Note: the PDK is modified. The flow below ran on IHP SG13G2 with a modified .lib file, in which the cells' delays, pin capacitances and power were randomly rescaled. The results are therefore not those of the original IHP SG13G2. The other PDK files (.lef, .gds, wire RC) are unchanged.

## config.mk

```make
export PLATFORM = ihp-sg13g2
export DESIGN_NAME = multicycle_control_unit
export DESIGN_NICKNAME = d
export VERILOG_FILES = /design/src/rtl/multicycle_control_unit.sv
export SDC_FILE = /design/constraint.sdc
export NUM_CORES = 1
export LEC_CHECK = 0
export BUFFER_PORTS_ARGS = -buffer_cell sg13g2_buf_4
export CAP_MARGIN = 20
export CORE_MARGIN = 20
export CORE_UTILIZATION = 30
export CTS_CLUSTER_DIAMETER = 50
export DETAILED_ROUTE_END_ITERATION = 12
export GPL_ROUTABILITY_DRIVEN = 0
export GPL_TIMING_DRIVEN = 0
export LIB_FILES = /design/modified/sg13g2_stdcell_typ_1p20V_25C.lib
export SLEW_MARGIN = 20
export SYNTH_ARGS = -nofsm -noshare
export SYNTH_HDL_FRONTEND = slang
export SYNTH_SLANG_ARGS = --single-unit
export TNS_END_PERCENT = 1
```

## constraint.sdc

```tcl
create_clock -name clk -period 1.6 [get_ports clk]
set_input_delay 0.24 -clock clk [delete_from_list [all_inputs] [get_ports clk]]
set_output_delay 0.24 -clock clk [all_outputs]
set_load 0.05 [all_outputs]
```

## src/rtl/multicycle_control_unit.sv

```systemverilog
// Multi-cycle RV32I control FSM: fetch/decode/execute/memory/writeback sequencing,
// memory handshake with timeout trap, illegal-opcode trap and a retired-instruction counter.
module multicycle_control_unit #(
    parameter int OPCODE_W     = 7,
    parameter int ALUOP_W      = 2,
    parameter int CNT_W        = 16,
    parameter int MEM_TIMEOUT  = 8,
    parameter int ENABLE_ITYPE = 1
) (
    input  logic                clk,
    input  logic                reset,
    input  logic [OPCODE_W-1:0] instr_op,
    input  logic                mem_ready,
    output logic                Branch,
    output logic                MemRead,
    output logic                MemToReg,
    output logic [ALUOP_W-1:0]  ALUOp,
    output logic                MemWrite,
    output logic                ALUSrc,
    output logic                RegWrite,
    output logic                PCWrite,
    output logic                IRWrite,
    output logic                illegal_op,
    output logic                mem_timeout,
    output logic [3:0]          state,
    output logic [CNT_W-1:0]    retired
);

    localparam logic [3:0] S_FETCH    = 4'd0;
    localparam logic [3:0] S_DECODE   = 4'd1;
    localparam logic [3:0] S_EXEC_R   = 4'd2;
    localparam logic [3:0] S_EXEC_I   = 4'd3;
    localparam logic [3:0] S_MEM_ADDR = 4'd4;
    localparam logic [3:0] S_MEM_RD   = 4'd5;
    localparam logic [3:0] S_MEM_WR   = 4'd6;
    localparam logic [3:0] S_WB_ALU   = 4'd7;
    localparam logic [3:0] S_WB_MEM   = 4'd8;
    localparam logic [3:0] S_BRANCH   = 4'd9;
    localparam logic [3:0] S_TRAP     = 4'd15;

    localparam logic [OPCODE_W-1:0] OP_RTYPE  = OPCODE_W'(7'b0110011);
    localparam logic [OPCODE_W-1:0] OP_ITYPE  = OPCODE_W'(7'b0010011);
    localparam logic [OPCODE_W-1:0] OP_LOAD   = OPCODE_W'(7'b0000011);
    localparam logic [OPCODE_W-1:0] OP_STORE  = OPCODE_W'(7'b0100011);
    localparam logic [OPCODE_W-1:0] OP_BRANCH = OPCODE_W'(7'b1100011);

    localparam logic [ALUOP_W-1:0] ALU_ADD   = ALUOP_W'(2'b00);
    localparam logic [ALUOP_W-1:0] ALU_SUB   = ALUOP_W'(2'b01);
    localparam logic [ALUOP_W-1:0] ALU_FUNCT = ALUOP_W'(2'b10);

    // Counter only needs to reach MEM_TIMEOUT-1: the cycle that would hit the limit traps instead.
    localparam int                WAIT_W     = (MEM_TIMEOUT > 1) ? $clog2(MEM_TIMEOUT) : 1;
    localparam logic [WAIT_W-1:0] WAIT_LIMIT = WAIT_W'(MEM_TIMEOUT - 1);

    logic [3:0]          state_q,   state_d;
    logic [OPCODE_W-1:0] op_q,      op_d;
    logic [WAIT_W-1:0]   wait_q,    wait_d;
    logic [CNT_W-1:0]    retired_q, retired_d;
    logic                illegal_q, illegal_d;
    logic                timeout_q, timeout_d;
    logic                retire_s;
    logic                waiting_s;

    // Next-state, trap flags, wait counter and retire counter.
    always_comb begin
        state_d   = state_q;
        op_d      = op_q;
        illegal_d = illegal_q;
        timeout_d = timeout_q;
        retire_s  = 1'b0;
        waiting_s = 1'b0;
        case (state_q)
            S_FETCH: begin
                if (mem_ready) begin
                    state_d = S_DECODE;
                end else begin
                    waiting_s = 1'b1;
                end
            end
            S_DECODE: begin
                op_d = instr_op;
                case (instr_op)
                    OP_RTYPE: state_d = S_EXEC_R;
                    OP_ITYPE: begin
                        if (ENABLE_ITYPE != 0) begin
                            state_d = S_EXEC_I;
                        end else begin
                            state_d   = S_TRAP;
                            illegal_d = 1'b1;
                        end
                    end
                    OP_LOAD, OP_STORE: state_d = S_MEM_ADDR;
                    OP_BRANCH:         state_d = S_BRANCH;
                    default: begin
                        state_d   = S_TRAP;
                        illegal_d = 1'b1;
                    end
                endcase
            end
            S_EXEC_R, S_EXEC_I: state_d = S_WB_ALU;
            S_MEM_ADDR: begin
                if (op_q == OP_LOAD) begin
                    state_d = S_MEM_RD;
                end else begin
                    state_d = S_MEM_WR;
                end
            end
            S_MEM_RD: begin
                if (mem_ready) begin
                    state_d = S_WB_MEM;
                end else begin
                    waiting_s = 1'b1;
                end
            end
            S_MEM_WR: begin
                if (mem_ready) begin
                    state_d  = S_FETCH;
                    retire_s = 1'b1;
                end else begin
                    waiting_s = 1'b1;
                end
            end
            S_WB_ALU, S_WB_MEM, S_BRANCH: begin
                state_d  = S_FETCH;
                retire_s = 1'b1;
            end
            S_TRAP:  state_d = S_TRAP;
            default: state_d = S_TRAP;
        endcase

        if (waiting_s && (MEM_TIMEOUT != 0) && (wait_q == WAIT_LIMIT)) begin
            state_d   = S_TRAP;
            timeout_d = 1'b1;
        end else begin
            timeout_d = timeout_d;
        end

        if (waiting_s && (state_d == state_q)) begin
            wait_d = wait_q + WAIT_W'(1);
        end else begin
            wait_d = {WAIT_W{1'b0}};
        end

        if (retire_s) begin
            retired_d = retired_q + CNT_W'(1);
        end else begin
            retired_d = retired_q;
        end
    end

    // State and counter registers.
    always_ff @(posedge clk or posedge reset) begin
        if (reset) begin
            state_q   <= S_FETCH;
            op_q      <= {OPCODE_W{1'b0}};
            wait_q    <= {WAIT_W{1'b0}};
            retired_q <= {CNT_W{1'b0}};
            illegal_q <= 1'b0;
            timeout_q <= 1'b0;
        end else begin
            state_q   <= state_d;
            op_q      <= op_d;
            wait_q    <= wait_d;
            retired_q <= retired_d;
            illegal_q <= illegal_d;
            timeout_q <= timeout_d;
        end
    end

    // Moore control decode; everything is held low while reset is asserted.
    always_comb begin
        Branch   = 1'b0;
        MemRead  = 1'b0;
        MemToReg = 1'b0;
        ALUOp    = ALU_ADD;
        MemWrite = 1'b0;
        ALUSrc   = 1'b0;
        RegWrite = 1'b0;
        PCWrite  = 1'b0;
        IRWrite  = 1'b0;
        if (reset) begin
            ALUOp = ALU_ADD;
        end else begin
            case (state_q)
                S_FETCH: begin
                    MemRead = 1'b1;
                    IRWrite = mem_ready;
                    PCWrite = mem_ready;
                end
                S_EXEC_R: ALUOp = ALU_FUNCT;
                S_EXEC_I: begin
                    ALUOp  = ALU_FUNCT;
                    ALUSrc = 1'b1;
                end
                S_MEM_ADDR: ALUSrc = 1'b1;
                S_MEM_RD: begin
                    MemRead = 1'b1;
                    ALUSrc  = 1'b1;
                end
                S_MEM_WR: begin
                    MemWrite = 1'b1;
                    ALUSrc   = 1'b1;
                end
                S_WB_ALU: RegWrite = 1'b1;
                S_WB_MEM: begin
                    RegWrite = 1'b1;
                    MemToReg = 1'b1;
                end
                S_BRANCH: begin
                    Branch = 1'b1;
                    ALUOp  = ALU_SUB;
                end
                default: ALUOp = ALU_ADD;
            endcase
        end
    end

    assign state       = state_q;
    assign retired     = retired_q;
    assign illegal_op  = illegal_q;
    assign mem_timeout = timeout_q;

endmodule

```

## ihp-sg13g2_excerpts/config.mk

```make
# Excerpt of ihp-sg13g2/config.mk
# The design's config.mk overrides what is set with ?=.
export DONT_USE_CELLS += \
sg13g2_lgcp_1 \
sg13g2_sighold \
sg13g2_slgcp_1 \
sg13g2_dfrbp_2
export MIN_ROUTING_LAYER    ?= Metal2
export MAX_ROUTING_LAYER    ?= Metal5
```

## ihp-sg13g2_excerpts/tech.lef

```lef
# Excerpt of ihp-sg13g2/lef/sg13g2_tech.lef
LAYER Metal1
  TYPE ROUTING ;
  DIRECTION HORIZONTAL ;
  PITCH 0.42 ;
  WIDTH 0.16 ;
END Metal1
LAYER Metal2
  TYPE ROUTING ;
  DIRECTION VERTICAL ;
  PITCH 0.48 ;
  WIDTH 0.20 ;
END Metal2
LAYER Metal3
  TYPE ROUTING ;
  DIRECTION HORIZONTAL ;
  PITCH 0.42 ;
  WIDTH 0.20 ;
END Metal3
LAYER Metal4
  TYPE ROUTING ;
  DIRECTION VERTICAL ;
  PITCH 0.48 ;
  WIDTH 0.20 ;
END Metal4
LAYER Metal5
  TYPE ROUTING ;
  DIRECTION HORIZONTAL ;
  PITCH 0.42 ;
  WIDTH 0.20 ;
END Metal5
# Excerpt of ihp-sg13g2/lef/sg13g2_stdcell.lef
SITE CoreSite
  CLASS CORE ;
  SIZE 0.48 BY 3.78 ;
END CoreSite
```

## ihp-sg13g2_excerpts/setRC.tcl

```tcl
# Excerpt of ihp-sg13g2/setRC.tcl
# kohm/um and pF/um, for estimates until the routed wires are extracted.
set_layer_rc -layer Metal2 -resistance 2.53519E-03 -capacitance 1.69121E-04
set_layer_rc -layer Metal3 -resistance 1.54329E-03 -capacitance 1.82832E-04
set_layer_rc -layer Metal4 -resistance 6.31424E-04 -capacitance 1.66454E-04
set_layer_rc -layer Metal5 -resistance 6.84051E-04 -capacitance 8.57431E-05
set_wire_rc -signal -resistance 2.07259E-03 -capacitance 1.73072E-04
set_wire_rc -clock -resistance 2.48603E-03 -capacitance 1.44812E-04
```

## ihp-sg13g2_excerpts/modified/cells.lib

```liberty
/* Modified .lib (not the original IHP SG13G2 values) */
/* Excerpt of the modified library that the flow read. Cells: for some kinds of gate, the type with
   the most instances after synthesis of the first run. Some cells of the worst setup path after
   layout of the first run are included. Some of that path's arcs have their delay table, with only
   the index points near the path's slews and loads. Further tables are examples, with their first
   few index points only. Everything else is left out. */
/* /design/modified/sg13g2_stdcell_typ_1p20V_25C.lib (modified) */
library (sg13g2_stdcell_typ_1p20V_25C) {
  delay_model : table_lookup;
  capacitive_load_unit (1,pf);
  leakage_power_unit : "1pW";
  time_unit : "1ns";
  voltage_unit : "1V";
  nom_voltage : 1.2;
  power_lut_template (POWER_7x7ds1) {
    variable_1 : input_transition_time;
    variable_2 : total_output_net_capacitance;
  }
  lu_table_template (TIMING_DELAY_7x7ds1) {
    variable_1 : input_net_transition;
    variable_2 : total_output_net_capacitance;
  }
  power_lut_template (passive_POWER_7x1ds1) {
    variable_1 : input_transition_time;
  }
  cell (sg13g2_a21oi_1) {
    area : 9.072;
    cell_leakage_power : 77.8444;
    pin (Y) {
      direction : "output";
      function : "!((A1*A2)+B1)";
      max_capacitance : 0.3;
      timing () {
        related_pin : "A1";
        timing_sense : negative_unate;
        timing_type : combinational;
        cell_rise (TIMING_DELAY_7x7ds1) {
          index_1 ("0.0186, 0.0966");
          index_2 ("0.001, 0.0234, 0.039");
          values ( \
            "0.0628597, 0.239462, 0.360106", \
            "0.0973481, 0.282957, 0.404169" \
          );
        }
      }
    }
    pin (A1) {
      direction : "input";
      capacitance : 0.00304406;
      rise_capacitance : 0.00301578;
      fall_capacitance : 0.00307234;
    }
    pin (A2) {
      direction : "input";
      capacitance : 0.00307998;
      rise_capacitance : 0.00312678;
      fall_capacitance : 0.00303319;
    }
    pin (B1) {
      direction : "input";
      capacitance : 0.00290707;
      rise_capacitance : 0.00297829;
      fall_capacitance : 0.00283587;
    }
  }
  cell (sg13g2_and4_1) {
    area : 14.5152;
    cell_leakage_power : 104.817;
    pin (X) {
      direction : "output";
      function : "(A*B*C*D)";
      max_capacitance : 0.3;
      timing () {
        related_pin : "A";
        timing_sense : positive_unate;
        timing_type : combinational;
        cell_rise (TIMING_DELAY_7x7ds1) {
          index_1 ("0.0186, 0.0966, 0.174");
          index_2 ("0.001, 0.0234, 0.039");
          values ( \
            "0.204809, 0.35397, 0.435992", \
            "0.258948, 0.409343, 0.49122", \
            "0.303165, 0.455211, 0.537633" \
          );
        }
      }
    }
    pin (A) {
      direction : "input";
      capacitance : 0.00158775;
      rise_capacitance : 0.00157879;
      fall_capacitance : 0.0015967;
    }
    pin (B) {
      direction : "input";
      capacitance : 0.00167218;
      rise_capacitance : 0.00169527;
      fall_capacitance : 0.00164908;
    }
    pin (C) {
      direction : "input";
      capacitance : 0.0016691;
      rise_capacitance : 0.00169843;
      fall_capacitance : 0.00163976;
    }
    pin (D) {
      direction : "input";
      capacitance : 0.00167443;
      rise_capacitance : 0.00171009;
      fall_capacitance : 0.00163877;
    }
  }
  cell (sg13g2_buf_1) {
    area : 7.2576;
    cell_leakage_power : 60.6744;
    pin (X) {
      direction : "output";
      function : "A";
      max_capacitance : 0.3;
      timing () {
        related_pin : "A";
        timing_sense : positive_unate;
        timing_type : combinational;
        cell_rise (TIMING_DELAY_7x7ds1) {
          index_1 ("0.0186, 0.0966");
          index_2 ("0.001, 0.0234");
          values ( \
            "0.0884676, 0.205261", \
            "0.147694, 0.265626" \
          );
        }
      }
    }
    pin (A) {
      direction : "input";
      capacitance : 0.00219549;
      rise_capacitance : 0.00222395;
      fall_capacitance : 0.00216703;
    }
  }
  cell (sg13g2_buf_16) {
    area : 45.36;
    pin (X) {
      direction : "output";
      function : "A";
      max_capacitance : 4.8;
      timing () {
        related_pin : "A";
        timing_sense : positive_unate;
        timing_type : combinational;
        cell_rise (TIMING_DELAY_7x7ds1) {
          index_1 ("0.0186, 0.0966, 0.174");
          index_2 ("0.001, 0.3744, 0.624");
          values ( \
            "0.0996259, 0.231297, 0.309725", \
            "0.166626, 0.300421, 0.378684", \
            "0.210086, 0.34747, 0.425386" \
          );
        }
      }
    }
    pin (A) {
      direction : "input";
      capacitance : 0.0165384;
      rise_capacitance : 0.0168157;
      fall_capacitance : 0.0162611;
    }
  }
  cell (sg13g2_buf_8) {
    area : 23.5872;
    pin (X) {
      direction : "output";
      function : "A";
      max_capacitance : 2.4;
      timing () {
        related_pin : "A";
        timing_sense : positive_unate;
        timing_type : combinational;
        cell_rise (TIMING_DELAY_7x7ds1) {
          index_1 ("0.0966, 0.174, 0.3294");
          index_2 ("0.001, 0.1872");
          values ( \
            "0.166748, 0.298497", \
            "0.210531, 0.345776", \
            "0.273842, 0.417031" \
          );
        }
      }
    }
    pin (A) {
      direction : "input";
      capacitance : 0.00830881;
      rise_capacitance : 0.00844758;
      fall_capacitance : 0.00817004;
    }
  }
  cell (sg13g2_dfrbpq_1) {
    area : 48.9888;
    cell_leakage_power : 285.889;
    pin (Q) {
      direction : "output";
      function : "IQ";
      max_capacitance : 0.3;
    }
    pin (CLK) {
      direction : "input";
      capacitance : 0.00193878;
      rise_capacitance : 0.00207854;
      fall_capacitance : 0.00177571;
      internal_power () {
        rise_power (passive_POWER_7x1ds1) {
          index_1 ("0.0186, 0.0966, 0.174");
          values ( \
            "0.0196633, 0.0189757, 0.0190227" \
          );
        }
      }
    }
    pin (D) {
      direction : "input";
      capacitance : 0.000993734;
      rise_capacitance : 0.000986671;
      fall_capacitance : 0.0010008;
    }
    pin (RESET_B) {
      direction : "input";
      capacitance : 0.00356066;
      rise_capacitance : 0.00356761;
      fall_capacitance : 0.00355487;
    }
    ff (IQ,IQN) {
      clear : "RESET_B'";
      clocked_on : "CLK";
      next_state : "D";
    }
  }
  cell (sg13g2_dfrbpq_2) {
    area : 50.8032;
    pin (Q) {
      direction : "output";
      function : "IQ";
      max_capacitance : 0.6;
      timing () {
        related_pin : "CLK";
        timing_sense : non_unate;
        timing_type : rising_edge;
        cell_rise (TIMING_DELAY_7x7ds1) {
          index_1 ("0.0186, 0.0966, 0.174");
          index_2 ("0.001, 0.0468");
          values ( \
            "0.169154, 0.241637", \
            "0.207078, 0.279553", \
            "0.233022, 0.305481" \
          );
        }
      }
    }
    pin (CLK) {
      direction : "input";
      capacitance : 0.00194534;
      rise_capacitance : 0.00208535;
      fall_capacitance : 0.001782;
    }
    pin (D) {
      direction : "input";
      capacitance : 0.000996296;
      rise_capacitance : 0.000989331;
      fall_capacitance : 0.00100327;
    }
    pin (RESET_B) {
      direction : "input";
      capacitance : 0.0035915;
      rise_capacitance : 0.00359876;
      fall_capacitance : 0.00358546;
    }
    ff (IQ,IQN) {
      clear : "RESET_B'";
      clocked_on : "CLK";
      next_state : "D";
    }
  }
  cell (sg13g2_inv_1) {
    area : 5.4432;
    cell_leakage_power : 40.322;
    pin (Y) {
      direction : "output";
      function : "!(A)";
      max_capacitance : 0.3;
      timing () {
        related_pin : "A";
        timing_sense : negative_unate;
        timing_type : combinational;
        cell_fall (TIMING_DELAY_7x7ds1) {
          index_1 ("0.0966, 0.174");
          index_2 ("0.001, 0.0234, 0.039");
          values ( \
            "0.0567484, 0.168525, 0.222339", \
            "0.0720817, 0.21721, 0.280526" \
          );
        }
      }
    }
    pin (A) {
      direction : "input";
      capacitance : 0.00229396;
      rise_capacitance : 0.00233536;
      fall_capacitance : 0.00225257;
    }
  }
  cell (sg13g2_mux2_1) {
    area : 18.144;
    cell_leakage_power : 135.486;
    pin (X) {
      direction : "output";
      function : "(!S*A0)+(S*A1)";
      max_capacitance : 0.3;
      timing () {
        related_pin : "A0";
        timing_sense : positive_unate;
        timing_type : combinational;
        cell_rise (TIMING_DELAY_7x7ds1) {
          index_1 ("0.0186, 0.0966, 0.174");
          index_2 ("0.001, 0.0234");
          values ( \
            "0.0925374, 0.175255", \
            "0.134134, 0.217242", \
            "0.162441, 0.246594" \
          );
        }
      }
      internal_power () {
        related_pin : "S";
        rise_power (POWER_7x7ds1) {
          index_1 ("0.0186, 0.0966");
          index_2 ("0.001, 0.0234, 0.039");
          values ( \
            "0.0126167, 0.0131457, 0.013184", \
            "0.0124897, 0.012992, 0.0130731" \
          );
        }
      }
    }
    pin (A0) {
      direction : "input";
      capacitance : 0.00236347;
      rise_capacitance : 0.00239956;
      fall_capacitance : 0.00232737;
    }
    pin (A1) {
      direction : "input";
      capacitance : 0.00245192;
      rise_capacitance : 0.00248787;
      fall_capacitance : 0.00241597;
    }
    pin (S) {
      direction : "input";
      capacitance : 0.00429276;
      rise_capacitance : 0.0043321;
      fall_capacitance : 0.00425343;
    }
  }
  cell (sg13g2_nand3_1) {
    area : 9.072;
    cell_leakage_power : 36.6176;
    pin (Y) {
      direction : "output";
      function : "!(A*B*C)";
      max_capacitance : 0.3;
      timing () {
        related_pin : "A";
        timing_sense : negative_unate;
        timing_type : combinational;
        cell_rise (TIMING_DELAY_7x7ds1) {
          index_1 ("0.0186, 0.0966");
          index_2 ("0.001, 0.0234, 0.039");
          values ( \
            "0.0340727, 0.118885, 0.176393", \
            "0.0655613, 0.176049, 0.235406" \
          );
        }
      }
    }
    pin (A) {
      direction : "input";
      capacitance : 0.00230382;
      rise_capacitance : 0.00233259;
      fall_capacitance : 0.00227504;
    }
    pin (B) {
      direction : "input";
      capacitance : 0.00240759;
      rise_capacitance : 0.00249193;
      fall_capacitance : 0.00232326;
    }
    pin (C) {
      direction : "input";
      capacitance : 0.00238334;
      rise_capacitance : 0.0024802;
      fall_capacitance : 0.00228647;
    }
  }
  cell (sg13g2_nor2_1) {
    area : 7.2576;
    cell_leakage_power : 51.4126;
    pin (Y) {
      direction : "output";
      function : "!(A+B)";
      max_capacitance : 0.3;
    }
    pin (A) {
      direction : "input";
      capacitance : 0.00234132;
      rise_capacitance : 0.00231938;
      fall_capacitance : 0.00236327;
    }
    pin (B) {
      direction : "input";
      capacitance : 0.00224768;
      rise_capacitance : 0.00230443;
      fall_capacitance : 0.00219091;
    }
  }
  cell (sg13g2_nor4_2) {
    area : 21.7728;
    pin (Y) {
      direction : "output";
      function : "!(A+B+C+D)";
      max_capacitance : 0.6;
      timing () {
        related_pin : "A";
        timing_sense : negative_unate;
        timing_type : combinational;
        cell_rise (TIMING_DELAY_7x7ds1) {
          index_1 ("0.0186, 0.0966, 0.174");
          index_2 ("0.001, 0.0468, 0.078");
          values ( \
            "0.199055, 0.691144, 1.02118", \
            "0.244621, 0.737695, 1.06892", \
            "0.274432, 0.772661, 1.10426" \
          );
        }
      }
    }
    pin (A) {
      direction : "input";
      capacitance : 0.00443434;
      rise_capacitance : 0.00438311;
      fall_capacitance : 0.00448556;
    }
    pin (B) {
      direction : "input";
      capacitance : 0.00440221;
      rise_capacitance : 0.00438885;
      fall_capacitance : 0.00441556;
    }
    pin (C) {
      direction : "input";
      capacitance : 0.00436749;
      rise_capacitance : 0.00438912;
      fall_capacitance : 0.00434586;
    }
    pin (D) {
      direction : "input";
      capacitance : 0.00426116;
      rise_capacitance : 0.00440338;
      fall_capacitance : 0.00411893;
    }
  }
  cell (sg13g2_o21ai_1) {
    area : 9.072;
    cell_leakage_power : 82.316;
    pin (Y) {
      direction : "output";
      function : "!((A1+A2)*B1)";
      max_capacitance : 0.3;
      timing () {
        related_pin : "A1";
        timing_sense : negative_unate;
        timing_type : combinational;
        cell_rise (TIMING_DELAY_7x7ds1) {
          index_1 ("0.0186, 0.0966");
          index_2 ("0.001, 0.0234, 0.039");
          values ( \
            "0.0828835, 0.277297, 0.41042", \
            "0.118232, 0.31748, 0.450953" \
          );
        }
      }
    }
    pin (A1) {
      direction : "input";
      capacitance : 0.00236009;
      rise_capacitance : 0.00242493;
      fall_capacitance : 0.00229524;
    }
    pin (A2) {
      direction : "input";
      capacitance : 0.00233842;
      rise_capacitance : 0.00246928;
      fall_capacitance : 0.00220756;
    }
    pin (B1) {
      direction : "input";
      capacitance : 0.00224674;
      rise_capacitance : 0.00230973;
      fall_capacitance : 0.00218375;
    }
  }
  cell (sg13g2_or3_1) {
    area : 12.7008;
    cell_leakage_power : 68.2769;
    pin (X) {
      direction : "output";
      function : "(A+B+C)";
      max_capacitance : 0.3;
      timing () {
        related_pin : "A";
        timing_sense : positive_unate;
        timing_type : combinational;
        cell_rise (TIMING_DELAY_7x7ds1) {
          index_1 ("0.0186, 0.0966");
          index_2 ("0.001, 0.0234");
          values ( \
            "0.108455, 0.222091", \
            "0.177143, 0.291441" \
          );
        }
      }
    }
    pin (A) {
      direction : "input";
      capacitance : 0.00238669;
      rise_capacitance : 0.00239643;
      fall_capacitance : 0.00237697;
    }
    pin (B) {
      direction : "input";
      capacitance : 0.00232542;
      rise_capacitance : 0.00235923;
      fall_capacitance : 0.00229161;
    }
    pin (C) {
      direction : "input";
      capacitance : 0.00221083;
      rise_capacitance : 0.00229944;
      fall_capacitance : 0.00212224;
    }
  }
  cell (sg13g2_xnor2_1) {
    area : 14.5152;
    cell_leakage_power : 87.6452;
    pin (Y) {
      direction : "output";
      function : "!(A^B)";
      max_capacitance : 0.3;
      timing () {
        related_pin : "A";
        timing_sense : non_unate;
        timing_type : combinational;
        cell_rise (TIMING_DELAY_7x7ds1) {
          index_1 ("0.0186, 0.0966, 0.174");
          index_2 ("0.001, 0.0234");
          values ( \
            "0.0538521, 0.184551", \
            "0.0811184, 0.216397", \
            "0.0980567, 0.243903" \
          );
        }
      }
      internal_power () {
        related_pin : "B";
        rise_power (POWER_7x7ds1) {
          index_1 ("0.0186, 0.0966, 0.174");
          index_2 ("0.001, 0.0234");
          values ( \
            "0.00851149, 0.00847611", \
            "0.00815069, 0.00831938", \
            "0.00815666, 0.00833429" \
          );
        }
      }
    }
    pin (A) {
      direction : "input";
      capacitance : 0.00444121;
      rise_capacitance : 0.00446743;
      fall_capacitance : 0.00441499;
    }
    pin (B) {
      direction : "input";
      capacitance : 0.00401976;
      rise_capacitance : 0.00403659;
      fall_capacitance : 0.00400294;
    }
  }
}
```

# results with the modified .lib
Use of the excerpt's cells after synthesis of the first run

Cells by type:

| library cell                  | count | area of all instances (um^2) |
|---|---|---|
| dfrbpq_1                      | 32    | 1567.6 |
| xnor2_1                       | 15    | 217.7 |
| nand3_1                       | 12    | 108.9 |
| o21ai_1                       | 9     | 81.6 |
| nor2_1                        | 8     | 58.1 |
| inv_1                         | 8     | 43.5 |
| mux2_1                        | 7     | 127.0 |
| a21oi_1                       | 6     | 54.4 |
| buf_1                         | 5     | 36.3 |
| or3_1                         | 3     | 38.1 |
| and4_1                        | 2     | 29.0 |
| buf_8                         | 1     | 23.6 |
| types not in the excerpt (13) | 60    | 589.6 |
| total                         | 168   | 2975.6 |

Slew, load and delay along the final worst setup path of the first run

Loads are pin plus wire capacitance. Wire resistance can move a delay away from a plain table lookup.

Path kind: register to output
Clock arrival at the launching flip-flop: 0.4257 ns

Arc by arc:

| library cell | timing arc | edges      | input wire delay (ns) | input transition (ns) | output load (pF) | arc delay (ns) | output arrival (ns) |
|---|---|---|---|---|---|---|---|
| dfrbpq_2     | CLK->Q     | rise->rise | 0.0000                | 0.0716                | 0.0212           | 0.2268         | 0.6525 |
| buf_16       | A->X       | rise->rise | 0.0002                | 0.0557                | 0.0392           | 0.1448         | 0.7975 |
| buf_1        | A->X       | rise->rise | 0.0002                | 0.0444                | 0.0113           | 0.1619         | 0.9596 |
| inv_1        | A->Y       | rise->fall | 0.0002                | 0.0974                | 0.0181           | 0.1421         | 1.1020 |
| nor4_2       | A->Y       | fall->rise | 0.0002                | 0.1121                | 0.0099           | 0.3470         | 1.4493 |
| buf_8        | A->X       | rise->rise | 0.0001                | 0.2619                | 0.0550           | 0.2865         | 1.7359 |

Data arrival time: 1.7367 ns
Required time: 1.3600 ns
Slack: -0.3767 ns

# results with the modified .lib
==> impl_metrics.env, run 1 <==
export IMPL_io_pins=42
export IMPL_fin_crit_ns=1.98
export IMPL_hold_buffers=0
export IMPL_ff2ff_path_depth=8
export IMPL_critPathCaptureType="output port"
export IMPL_numPortBuffers=41
export IMPL_crit_arrival_ns=1.74
export IMPL_clock_sinks=32
export IMPL_yosysWarnings=1
export IMPL_violations="negative setup slack"
export IMPL_die_width_um=140
export IMPL_cts_tree="done"
export IMPL_grt_pass1_wl_um=9560
export IMPL_core_area_sq_mm=0.00939
export IMPL_slew_violations=0
export IMPL_grt_max_degree=9
export IMPL_filler_cell_count=534
export IMPL_clock_fmax_mhz=506
export IMPL_hold_start="instr_op[6]"
export IMPL_hold_depth=3
export IMPL_whs_ns=0.0618
export IMPL_reg2reg_setup_slack_ns=-0.15
export IMPL_timing_critical_path_from_type="register"
export IMPL_wire_per_inst_um=25.6
export IMPL_htreeDepth=3
export IMPL_syn_to_final_growth_pct=53.2
export IMPL_instances_no_fill=256
export IMPL_post_place_cells=220
export IMPL_layout_drive_gt1_share_pct=35.2
export IMPL_path_clk_slew_ns=0.07
export IMPL_drt_wl_total_um=6550
export IMPL_crit_type="register to output port"
export IMPL_tap_cells=0
export IMPL_start_util_pct=31.7
export IMPL_status="finished with violations"
export IMPL_cts_root_buffer="buf_4"
export IMPL_holdPathEnd="op_q[6]$_DFFE_PP0P_"
export IMPL_drc=0
export IMPL_postPlaceCellArea_sq_mm=0.00380
export IMPL_synth_area_sq_mm=0.00298
export IMPL_cp_max_fo=6
export IMPL_p_total_mw=2.41
export IMPL_setup_slack_ns=-0.377
export IMPL_grt_pass1_vias=1423
export IMPL_setup_viol=24
export IMPL_finalHoldViolCount=0
export IMPL_final_util_pct=48.6
export IMPL_viasPerCell=5.68
export IMPL_seq_area_frac_synth_pct=52.7
export IMPL_antenna_left=0
export IMPL_die_height_um=140
export IMPL_tightest_slew_ns=0.332
export IMPL_final_seq_area_sq_mm=0.00158
export IMPL_nNetsFinal=261
export IMPL_finalInstanceArea_sq_mm=0.00456
export IMPL_num_vias=1455
export IMPL_drt_iter0_markers=80
export IMPL_diodes=0
export IMPL_fanout_violations=0
export IMPL_grt_ovfl_total=0
export IMPL_leakage_nw=202
export IMPL_max_cap_viol_count=0
export IMPL_period_share_pct=124
export IMPL_synth_area_per_cell_sq_um=17.7
export IMPL_rr_endpoint="wait_q[2]$_DFF_PP0_"
export IMPL_syn_inst=168
export IMPL_grt_usage_pct=4.54
export IMPL_grt_setup_unrepaired="true"
export IMPL_cts_made_buffers=9
export IMPL_reg2reg_from="state[2]$_DFF_PP0_"
export IMPL_startpoint="state[1]$_DFF_PP0_"
export IMPL_synth_flop_cell="dfrbpq_1"
export IMPL_synth_nets=178
export IMPL_antenna_found_initial=0
export IMPL_multi_input_area_sq_mm=0.00140
export IMPL_clock_path_buffers=2
export IMPL_finalClockSkew_ns=0.00879
export IMPL_insertion_delay_ns=0.43
export IMPL_drt_pass1_iter_count=4
export IMPL_num_rows=25
export IMPL_synth_cell_type_count=25
export IMPL_vdd_drop_max_uv=9540
export IMPL_synth_seq_cells=32
export IMPL_power_density_mw_per_mm2=528
export IMPL_slew_limit_headroom_pct=86.8
export IMPL_hold_class="input pin to register"
export IMPL_dieArea_sq_mm=0.0195
export IMPL_worstPathRequired_ns=1.36
export IMPL_dp_hpwl_um=4660
what timing repair did:
| action | in CTS | in global routing |
|---|---|---|
| gates cloned | 0 | 0 |
| pin swaps | 8 | 9 |
| setup buffers | 8 | 13 |
| setup endpoints to repair | 33 | 28 |
| endpoints found under the hold margin | 0 | 0 |
| gates resized for setup | 36 | 15 |
synth_stat cells (6+ instances only):
cell	n	area share [%]
a21oi_1	6	1.8
dfrbpq_1	32	53
inv_1	8	1.5
mux2_1	7	4.3
nand2_1	10	2.4
nand2b_1	9	2.7
nand3_1	12	3.7
nand4_1	9	3.3
nor2_1	8	2.0
nor3_1	7	2.1
o21ai_1	9	2.7
xnor2_1	15	7.3
flip-flops by register name, summed over array words and instances (netlist names):
signal and count:
mem_timeout 1, wait_q 3, state 4, illegal_op 1, op_q 7, retired 16
metal layers:
layer	wire, um	vias to the layer above	GRT usage, %
Metal2	3730	653	11.5
Metal3	2700	25	7.19
Metal5	0	-	0
Metal4	121	0	0
Metal1	-	777	-
cell families after synthesis:
logic type,count (synthesis),share of synthesized area (%)
AND/OR/NAND/NOR,74,23.2
flip-flops,32,52.7
XOR/XNOR,20,9.76
buffers and inverters,18,4.70
AO/OA/AOI/OAI,17,5.43
multiplexers,7,4.27
power by group:
group          switching (mW)  internal (mW)  total (mW)
combinational          0.0201         0.0235      0.0437
sequential           0.000704           1.85        1.85
clock                   0.170          0.342       0.512
cells in the final DEF, fill, tap and decap left out, drive strengths merged, types with 3 or more instances in the layout:
master / instances
buf: 98
dfrbpq: 32
xnor2: 15
nand3: 12
nand2: 10
nand4: 9
o21ai: 9
nand2b: 9
inv: 8
nor2: 8
mux2: 7
nor3: 7
a21oi: 6
xor2: 5
nor2b: 5
nor4: 5
or3: 3
through the flow:
stage | TNS, ns | setup slack [ns]
floorplan | -1.22 | -0.300
global placement | -0.737 | -0.270
detailed placement | -9.62 | -0.742
CTS | -4.72 | -0.401
global route | -7.13 | -0.499
finish | -4.51 | -0.377
worst max path at each step:
stage / end / slack (ns)
6_report: ALUOp[1] / -0.38
5_1_grt: MemWrite / -0.50
4_1_cts: ALUOp[0] / -0.40
3_5_place_dp: retired[11]$_DFFE_PP0P_ / -0.74
3_3_place_gp: PCWrite / -0.27
2_1_floorplan: ALUOp[0] / -0.30
cell type report:
type | count | share of cell area, %
buffer | 10 | 5.49
timing repair buffer | 72 | 24.2
inverter | 8 | 1.07
clock buffer | 16 | 3.98
sequential | 32 | 34.6
multi-input combinational | 118 | 30.6
critical path, stage by stage (launching register included):
cell      delay, ns
dfrbpq_2       0.23
buf_16         0.14
buf_1          0.16
inv_1          0.14
nor4_2         0.35
buf_8          0.29
Note: power is estimated with default switching activity, not from simulation.
==> run 2: changes to the inputs <==
--- a/config.mk
+++ b/config.mk
@@ -7,6 +7,7 @@
 export LEC_CHECK = 0
 export BUFFER_PORTS_ARGS = -buffer_cell sg13g2_buf_4
 export CAP_MARGIN = 20
+export CORE_ASPECT_RATIO = 1.4
 export CORE_MARGIN = 20
 export CORE_UTILIZATION = 30
 export CTS_CLUSTER_DIAMETER = 50
# results with the modified .lib
==> impl_metrics.env, run 2 (synthesis results as in run 1) <==
export IMPL_period_share_pct=130
export IMPL_final_common_cell="buf_4"
export IMPL_wire_per_inst_um=26.2
export IMPL_drt_pass1_iter_count=4
export IMPL_hold_start="instr_op[3]"
export IMPL_post_place_cells=220
export IMPL_status="finished with violations"
export IMPL_hold_class="input pin to register"
export IMPL_path_clk_slew_ns=0.07
export IMPL_num_vias=1369
export IMPL_htreeDepth=3
export IMPL_startpoint="state[3]$_DFF_PP0_"
export IMPL_start_util_pct=31.2
export IMPL_setup_slack_ns=-0.478
export IMPL_vdd_drop_max_uv=4490
export IMPL_power_density_mw_per_mm2=544
export IMPL_p_total_mw=2.41
export IMPL_fin_crit_ns=2.08
export IMPL_drc=0
export IMPL_switching_power_mw=0.188
export IMPL_crit_type="register to output port"
export IMPL_setup_viol=19
export IMPL_instances_no_fill=244
export IMPL_comb_power_share_pct=1.9
export IMPL_grt_max_degree=9
export IMPL_timing_critical_path_from_type="register"
export IMPL_layout_drive_gt1_share_pct=37.3
export IMPL_crit_arrival_ns=1.84
export IMPL_num_rows=30
export IMPL_clkPwrFrac_pct=21.2
export IMPL_metal2Wirelength_um=3730
export IMPL_wl_metal4_um=59
export IMPL_dp_hpwl_um=4850
export IMPL_drt_iter0_markers=92
export IMPL_grt_usage_pct=4.89
export IMPL_die_height_um=158
export IMPL_clock_path_buffers=2
export IMPL_clock_fmax_mhz=481
export IMPL_largest_reg_flops=16
export IMPL_slew_limit_headroom_pct=86.6
export IMPL_numPortBuffers=41
export IMPL_p_int_mw=2.22
export IMPL_leakage_nw=208
export IMPL_drt_wl_total_um=6380
export IMPL_fanout_violations=0
export IMPL_die_width_um=124
export IMPL_cts_root_buffer="buf_4"
export IMPL_finalClockSkew_ns=0.00647
export IMPL_nNetsFinal=249
export IMPL_insertion_delay_ns=0.43
export IMPL_core_area_sq_mm=0.00953
export IMPL_seqPwrFrac_pct=76.9
export IMPL_tns_ns=-4.34
export IMPL_cts_made_buffers=9
export IMPL_diodes=0
export IMPL_syn_to_final_growth_pct=48.7
export IMPL_clock_sinks=32
export IMPL_reg2reg_from="state[3]$_DFF_PP0_"
export IMPL_cts_tree="done"
export IMPL_antenna_found_initial=0
export IMPL_finalHoldViolCount=0
export IMPL_antenna_left=0
export IMPL_p_sw_share_pct=7.82
export IMPL_dieArea_sq_mm=0.0196
export IMPL_slew_violations=0
export IMPL_violations="negative setup slack"
export IMPL_grt_ovfl_total=0
export IMPL_critPathCaptureType="output port"
export IMPL_filler_cell_count=570
export IMPL_final_cell_mix="42 x buf_4, 26 x dfrbpq_1, 17 x buf_8, 17 x buf_1, 15 x xnor2_1"
export IMPL_grt_pass1_vias=1474
export IMPL_worstPathRequired_ns=1.36
export IMPL_grt_pass1_wl_um=10000
export IMPL_viasPerCell=5.61
export IMPL_grt_setup_unrepaired="true"
export IMPL_route_metal3_wl_um=2590
export IMPL_tap_cells=0
export IMPL_cp_max_fo=5
export IMPL_tightest_slew_ns=0.336
export IMPL_max_cap_viol_count=0
export IMPL_highest_layer="Metal4"
export IMPL_io_pins=42
## run 2: cell count changes in the layout (fill, tap and decap cells not counted), moves of 2 or more
cell,delta
buf_2,+2
buf_8,+4
buf_16,-3
buf_1,-16
## run 2: final timing paths
check / cells past startpoint / to / slack, ns
hold reg to reg: 1 / retired[15]$_DFFE_PP0P_ / 0.29
setup reg to reg: 9 / retired[9]$_DFFE_PP0P_ / -0.17
setup / recovery: 6 / MemToReg / -0.48
max in group asynchronous: 4 / retired[14]$_DFFE_PP0P_ / 0.63
min in group asynchronous: 3 / retired[6]$_DFFE_PP0P_ / 0.42
hold / removal: 2 / op_q[3]$_DFFE_PP0P_ / 0.07
## run 2: power groups by stage
stage	sequential (mW)	clock, mW	combinational (mW)
after detailed placement	1.89	0	0.0441
after global routing	1.85	0.563	0.0505
after global placement	1.89	0	0.0390
final	1.85	0.510	0.0458
after CTS	1.85	0.523	0.0447
after floorplan	1.89	0	0.0145
## run 2: repair_timing
item | in CTS | in global routing
setup buffers | 7 | 0
endpoints found under the setup margin | 33 | 28
pin swaps | 9 | 4
resized for setup | 40 | 7
hold buffers | 0 | 1
hold endpoints to repair | 0 | 1
## run 2: cell type report
type	count	area, sq um	area share (%)
Clock buffer	16	181	4.10
Multi-Input combinational cell	118	1380	31.3
Sequential cell	32	1580	35.7
Timing Repair Buffer	60	1030	23.2
Inverter	8	49.0	1.11
Buffer	10	207	4.67
## run 2: metrics by stage
step	area [sq um]	util, %	worst slack (ns)	hold slack [ns]
after floorplan	3120	-	-0.300	0.301
after global placement	3720	39.0	-0.294	0.271
after detailed placement	3800	39.8	-0.713	0.273
after CTS	4360	45.7	-0.445	0.0183
after global routing	4430	46.5	-0.598	0.0206
final	4430	46.5	-0.478	0.0718
## run 2: critical path: stages (launching register included)
cell,delay (ns)
dfrbpq_2,0.22
buf_8,0.14
buf_16,0.13
nand2b_2,0.09
buf_1,0.18
nor4_2,0.34
buf_8,0.30
## run 2: per-layer routing
metal | GRT usage [%] | vias to the layer above
Metal5 | 0 | -
Metal4 | 0 | 0
Metal3 | 7.04 | 9
Metal2 | 13.4 | 607
Metal1 | - | 753
==> run 3: changes to the inputs <==
--- a/config.mk
+++ b/config.mk
@@ -9,12 +9,14 @@
 export CAP_MARGIN = 20
 export CORE_ASPECT_RATIO = 1.4
 export CORE_MARGIN = 20
-export CORE_UTILIZATION = 30
+export CORE_UTILIZATION = 40
 export CTS_CLUSTER_DIAMETER = 50
 export DETAILED_ROUTE_END_ITERATION = 12
 export GPL_ROUTABILITY_DRIVEN = 0
 export GPL_TIMING_DRIVEN = 0
 export LIB_FILES = /design/modified/sg13g2_stdcell_typ_1p20V_25C.lib
+export PLACE_DENSITY = 0.65
+export RECOVER_POWER = 100
 export SLEW_MARGIN = 20
 export SYNTH_ARGS = -nofsm -noshare
 export SYNTH_HDL_FRONTEND = slang
# results with the modified .lib
==> impl_metrics.env, run 3 (synthesis results as in run 1) <==
export IMPL_place_ws_ns=-0.701
export IMPL_crit_chain="buf_8 > buf_16 > buf_16 > nor4_2 > buf_8"
export IMPL_comb_power_share_pct=2.0
export IMPL_grt_pass1_vias=1462
export IMPL_io_pins=42
export IMPL_tap_cells=0
export IMPL_period_share_pct=121
export IMPL_route_metal3_wl_um=2520
export IMPL_clock_fmax_mhz=516
export IMPL_slew_violations=0
export IMPL_die_height_um=142
export IMPL_fanout_violations=0
export IMPL_final_common_cell="buf_1"
export IMPL_num_rows=26
export IMPL_slew_limit_headroom_pct=81.8
export IMPL_diodes=0
export IMPL_largest_reg_flops=16
export IMPL_fin_crit_ns=1.94
export IMPL_cp_slowest_cell="nor4_2"
export IMPL_cp_max_fo=5
export IMPL_switching_power_mw=0.190
export IMPL_worstPathRequired_ns=1.36
export IMPL_grt_ovfl_total=0
export IMPL_dp_hpwl_um=4890
export IMPL_finalHoldViolCount=0
export IMPL_grt_setup_unrepaired="true"
export IMPL_final_cell_mix="38 x buf_1, 25 x dfrbpq_1, 24 x buf_4"
export IMPL_p_int_mw=2.22
export IMPL_nNetsFinal=249
export IMPL_antenna_found_initial=0
export IMPL_status="finished with violations"
export IMPL_drt_wl_total_um=6650
export IMPL_vdd_drop_max_uv=6840
export IMPL_clock_sinks=32
export IMPL_grt_usage_pct=5.84
export IMPL_hold_class="input pin to register"
export IMPL_drt_iter0_markers=88
export IMPL_wl_metal4_um=196
export IMPL_leakage_nw=127
export IMPL_crit_arrival_ns=1.70
export IMPL_critPathCaptureType="output port"
export IMPL_timing_critical_path_from_type="register"
export IMPL_metal2Wirelength_um=3930
export IMPL_setup_viol=20
export IMPL_violations="negative setup slack"
export IMPL_htreeDepth=3
export IMPL_grt_max_degree=9
export IMPL_multi_input_area_sq_mm=0.00137
export IMPL_drt_pass1_iter_count=4
export IMPL_p_sw_share_pct=7.87
export IMPL_finalClockSkew_ns=0.00459
export IMPL_clock_path_buffers=2
export IMPL_insertion_delay_ns=0.42
export IMPL_seqPwrFrac_pct=76.8
export IMPL_max_cap_viol_count=0
export IMPL_cts_root_buffer="buf_4"
export IMPL_path_delay_family="buffers and inverters"
export IMPL_drc=0
export IMPL_dieArea_sq_mm=0.0160
export IMPL_viasPerCell=6.08
export IMPL_path_clk_slew_ns=0.07
export IMPL_syn_to_final_growth_pct=43.0
export IMPL_crit_type="register to output port"
export IMPL_reg2reg_setup_slack_ns=-0.27
export IMPL_die_width_um=113
export IMPL_final_util_pct=59.7
export IMPL_filler_cell_count=361
export IMPL_antenna_left=0
export IMPL_slowest_delay_ns=0.33
export IMPL_clkPwrFrac_pct=21.2
export IMPL_core_area_sq_mm=0.00712
export IMPL_numPortBuffers=41
export IMPL_num_vias=1484
export IMPL_tightest_slew_ns=0.456
export IMPL_cts_tree="done"
export IMPL_hold_buffers=0
export IMPL_cts_made_buffers=9
export IMPL_power_density_mw_per_mm2=567
export IMPL_layout_drive_gt1_share_pct=28.7
export IMPL_start_util_pct=41.8
export IMPL_wire_per_inst_um=27.3
export IMPL_final_seq_area_sq_mm=0.00158
export IMPL_grt_pass1_wl_um=9930
export IMPL_setup_slack_ns=-0.339
export IMPL_path_buf_inv=4
export IMPL_p_total_mw=2.41
[run 3: changes by cell type in the layout (fill, tap and decap cells not counted), sizes merged]
cell | previous run | this run
buf | 85 | 86
dlygate4sd3 | 1 | 0
[run 3: worst register-to-register path, delay by kind of cell, from the launching register on]
family / cells / stage delay (ns)
flops: 1 / 0.22
simple gates: 3 / 0.52
compound gates: 1 / 0.20
xor+xnor: 1 / 0.11
buf+inv: 4 / 0.71
[run 3: repair_timing]
| item | in CTS | in global routing |
|---|---|---|
| setup endpoints to repair | 34 | 32 |
| gates resized for setup | 38 | 9 |
| setup buffers | 5 | 2 |
| pin swaps | 8 | 13 |
[run 3: power groups by stage]
stage               combinational [mW]  clock [mW]  sequential (mW)
global route                    0.0511       0.564             1.85
finish                          0.0473       0.511             1.85
floorplan                       0.0145           0             1.89
detailed placement              0.0435           0             1.89
CTS                             0.0478       0.526             1.85
global placement                0.0383           0             1.89
[run 3: path summary, 6_finish.rpt]
| check | start | to | depth (start not counted) |
|---|---|---|---|
| hold / removal | instr_op[6] | op_q[6]$_DFFE_PP0P_ | 3 |
| setup reg to reg | state[3]$_DFF_PP0_ | retired[9]$_DFFE_PP0P_ | 9 |
| setup / recovery | state[1]$_DFF_PP0_ | MemToReg | 5 |
| hold reg to reg | retired[15]$_DFFE_PP0P_ | retired[15]$_DFFE_PP0P_ | 1 |
| max in group asynchronous | reset | retired[12]$_DFFE_PP0P_ | 5 |
| min in group asynchronous | reset | state[1]$_DFF_PP0_ | 4 |
[run 3: area by class of cell]
class,instances,area share [%]
Sequential cell,32,37.1
Multi-Input combinational cell,118,32.2
Timing Repair Buffer,60,19.9
Buffer,10,5.37
Clock buffer,16,4.26
Inverter,8,1.15
[run 3: metal layers]
metal	share of wire (%)	GRT usage (%)
Metal5	0	0
Metal4	2.9	0
Metal3	38	7.73
Metal2	59	16.8
[run 3: metrics by stage]
step	instances	hold WS, ns	TNS [ns]	instance area (sq um)
floorplan	168	0.301	-1.22	3120
global placement	209	0.270	-0.603	3720
detailed placement	221	0.277	-9.22	3800
CTS	242	0.0363	-5.14	4300
global route	244	0.0209	-7.21	4250
finish	244	0.0605	-4.87	4250
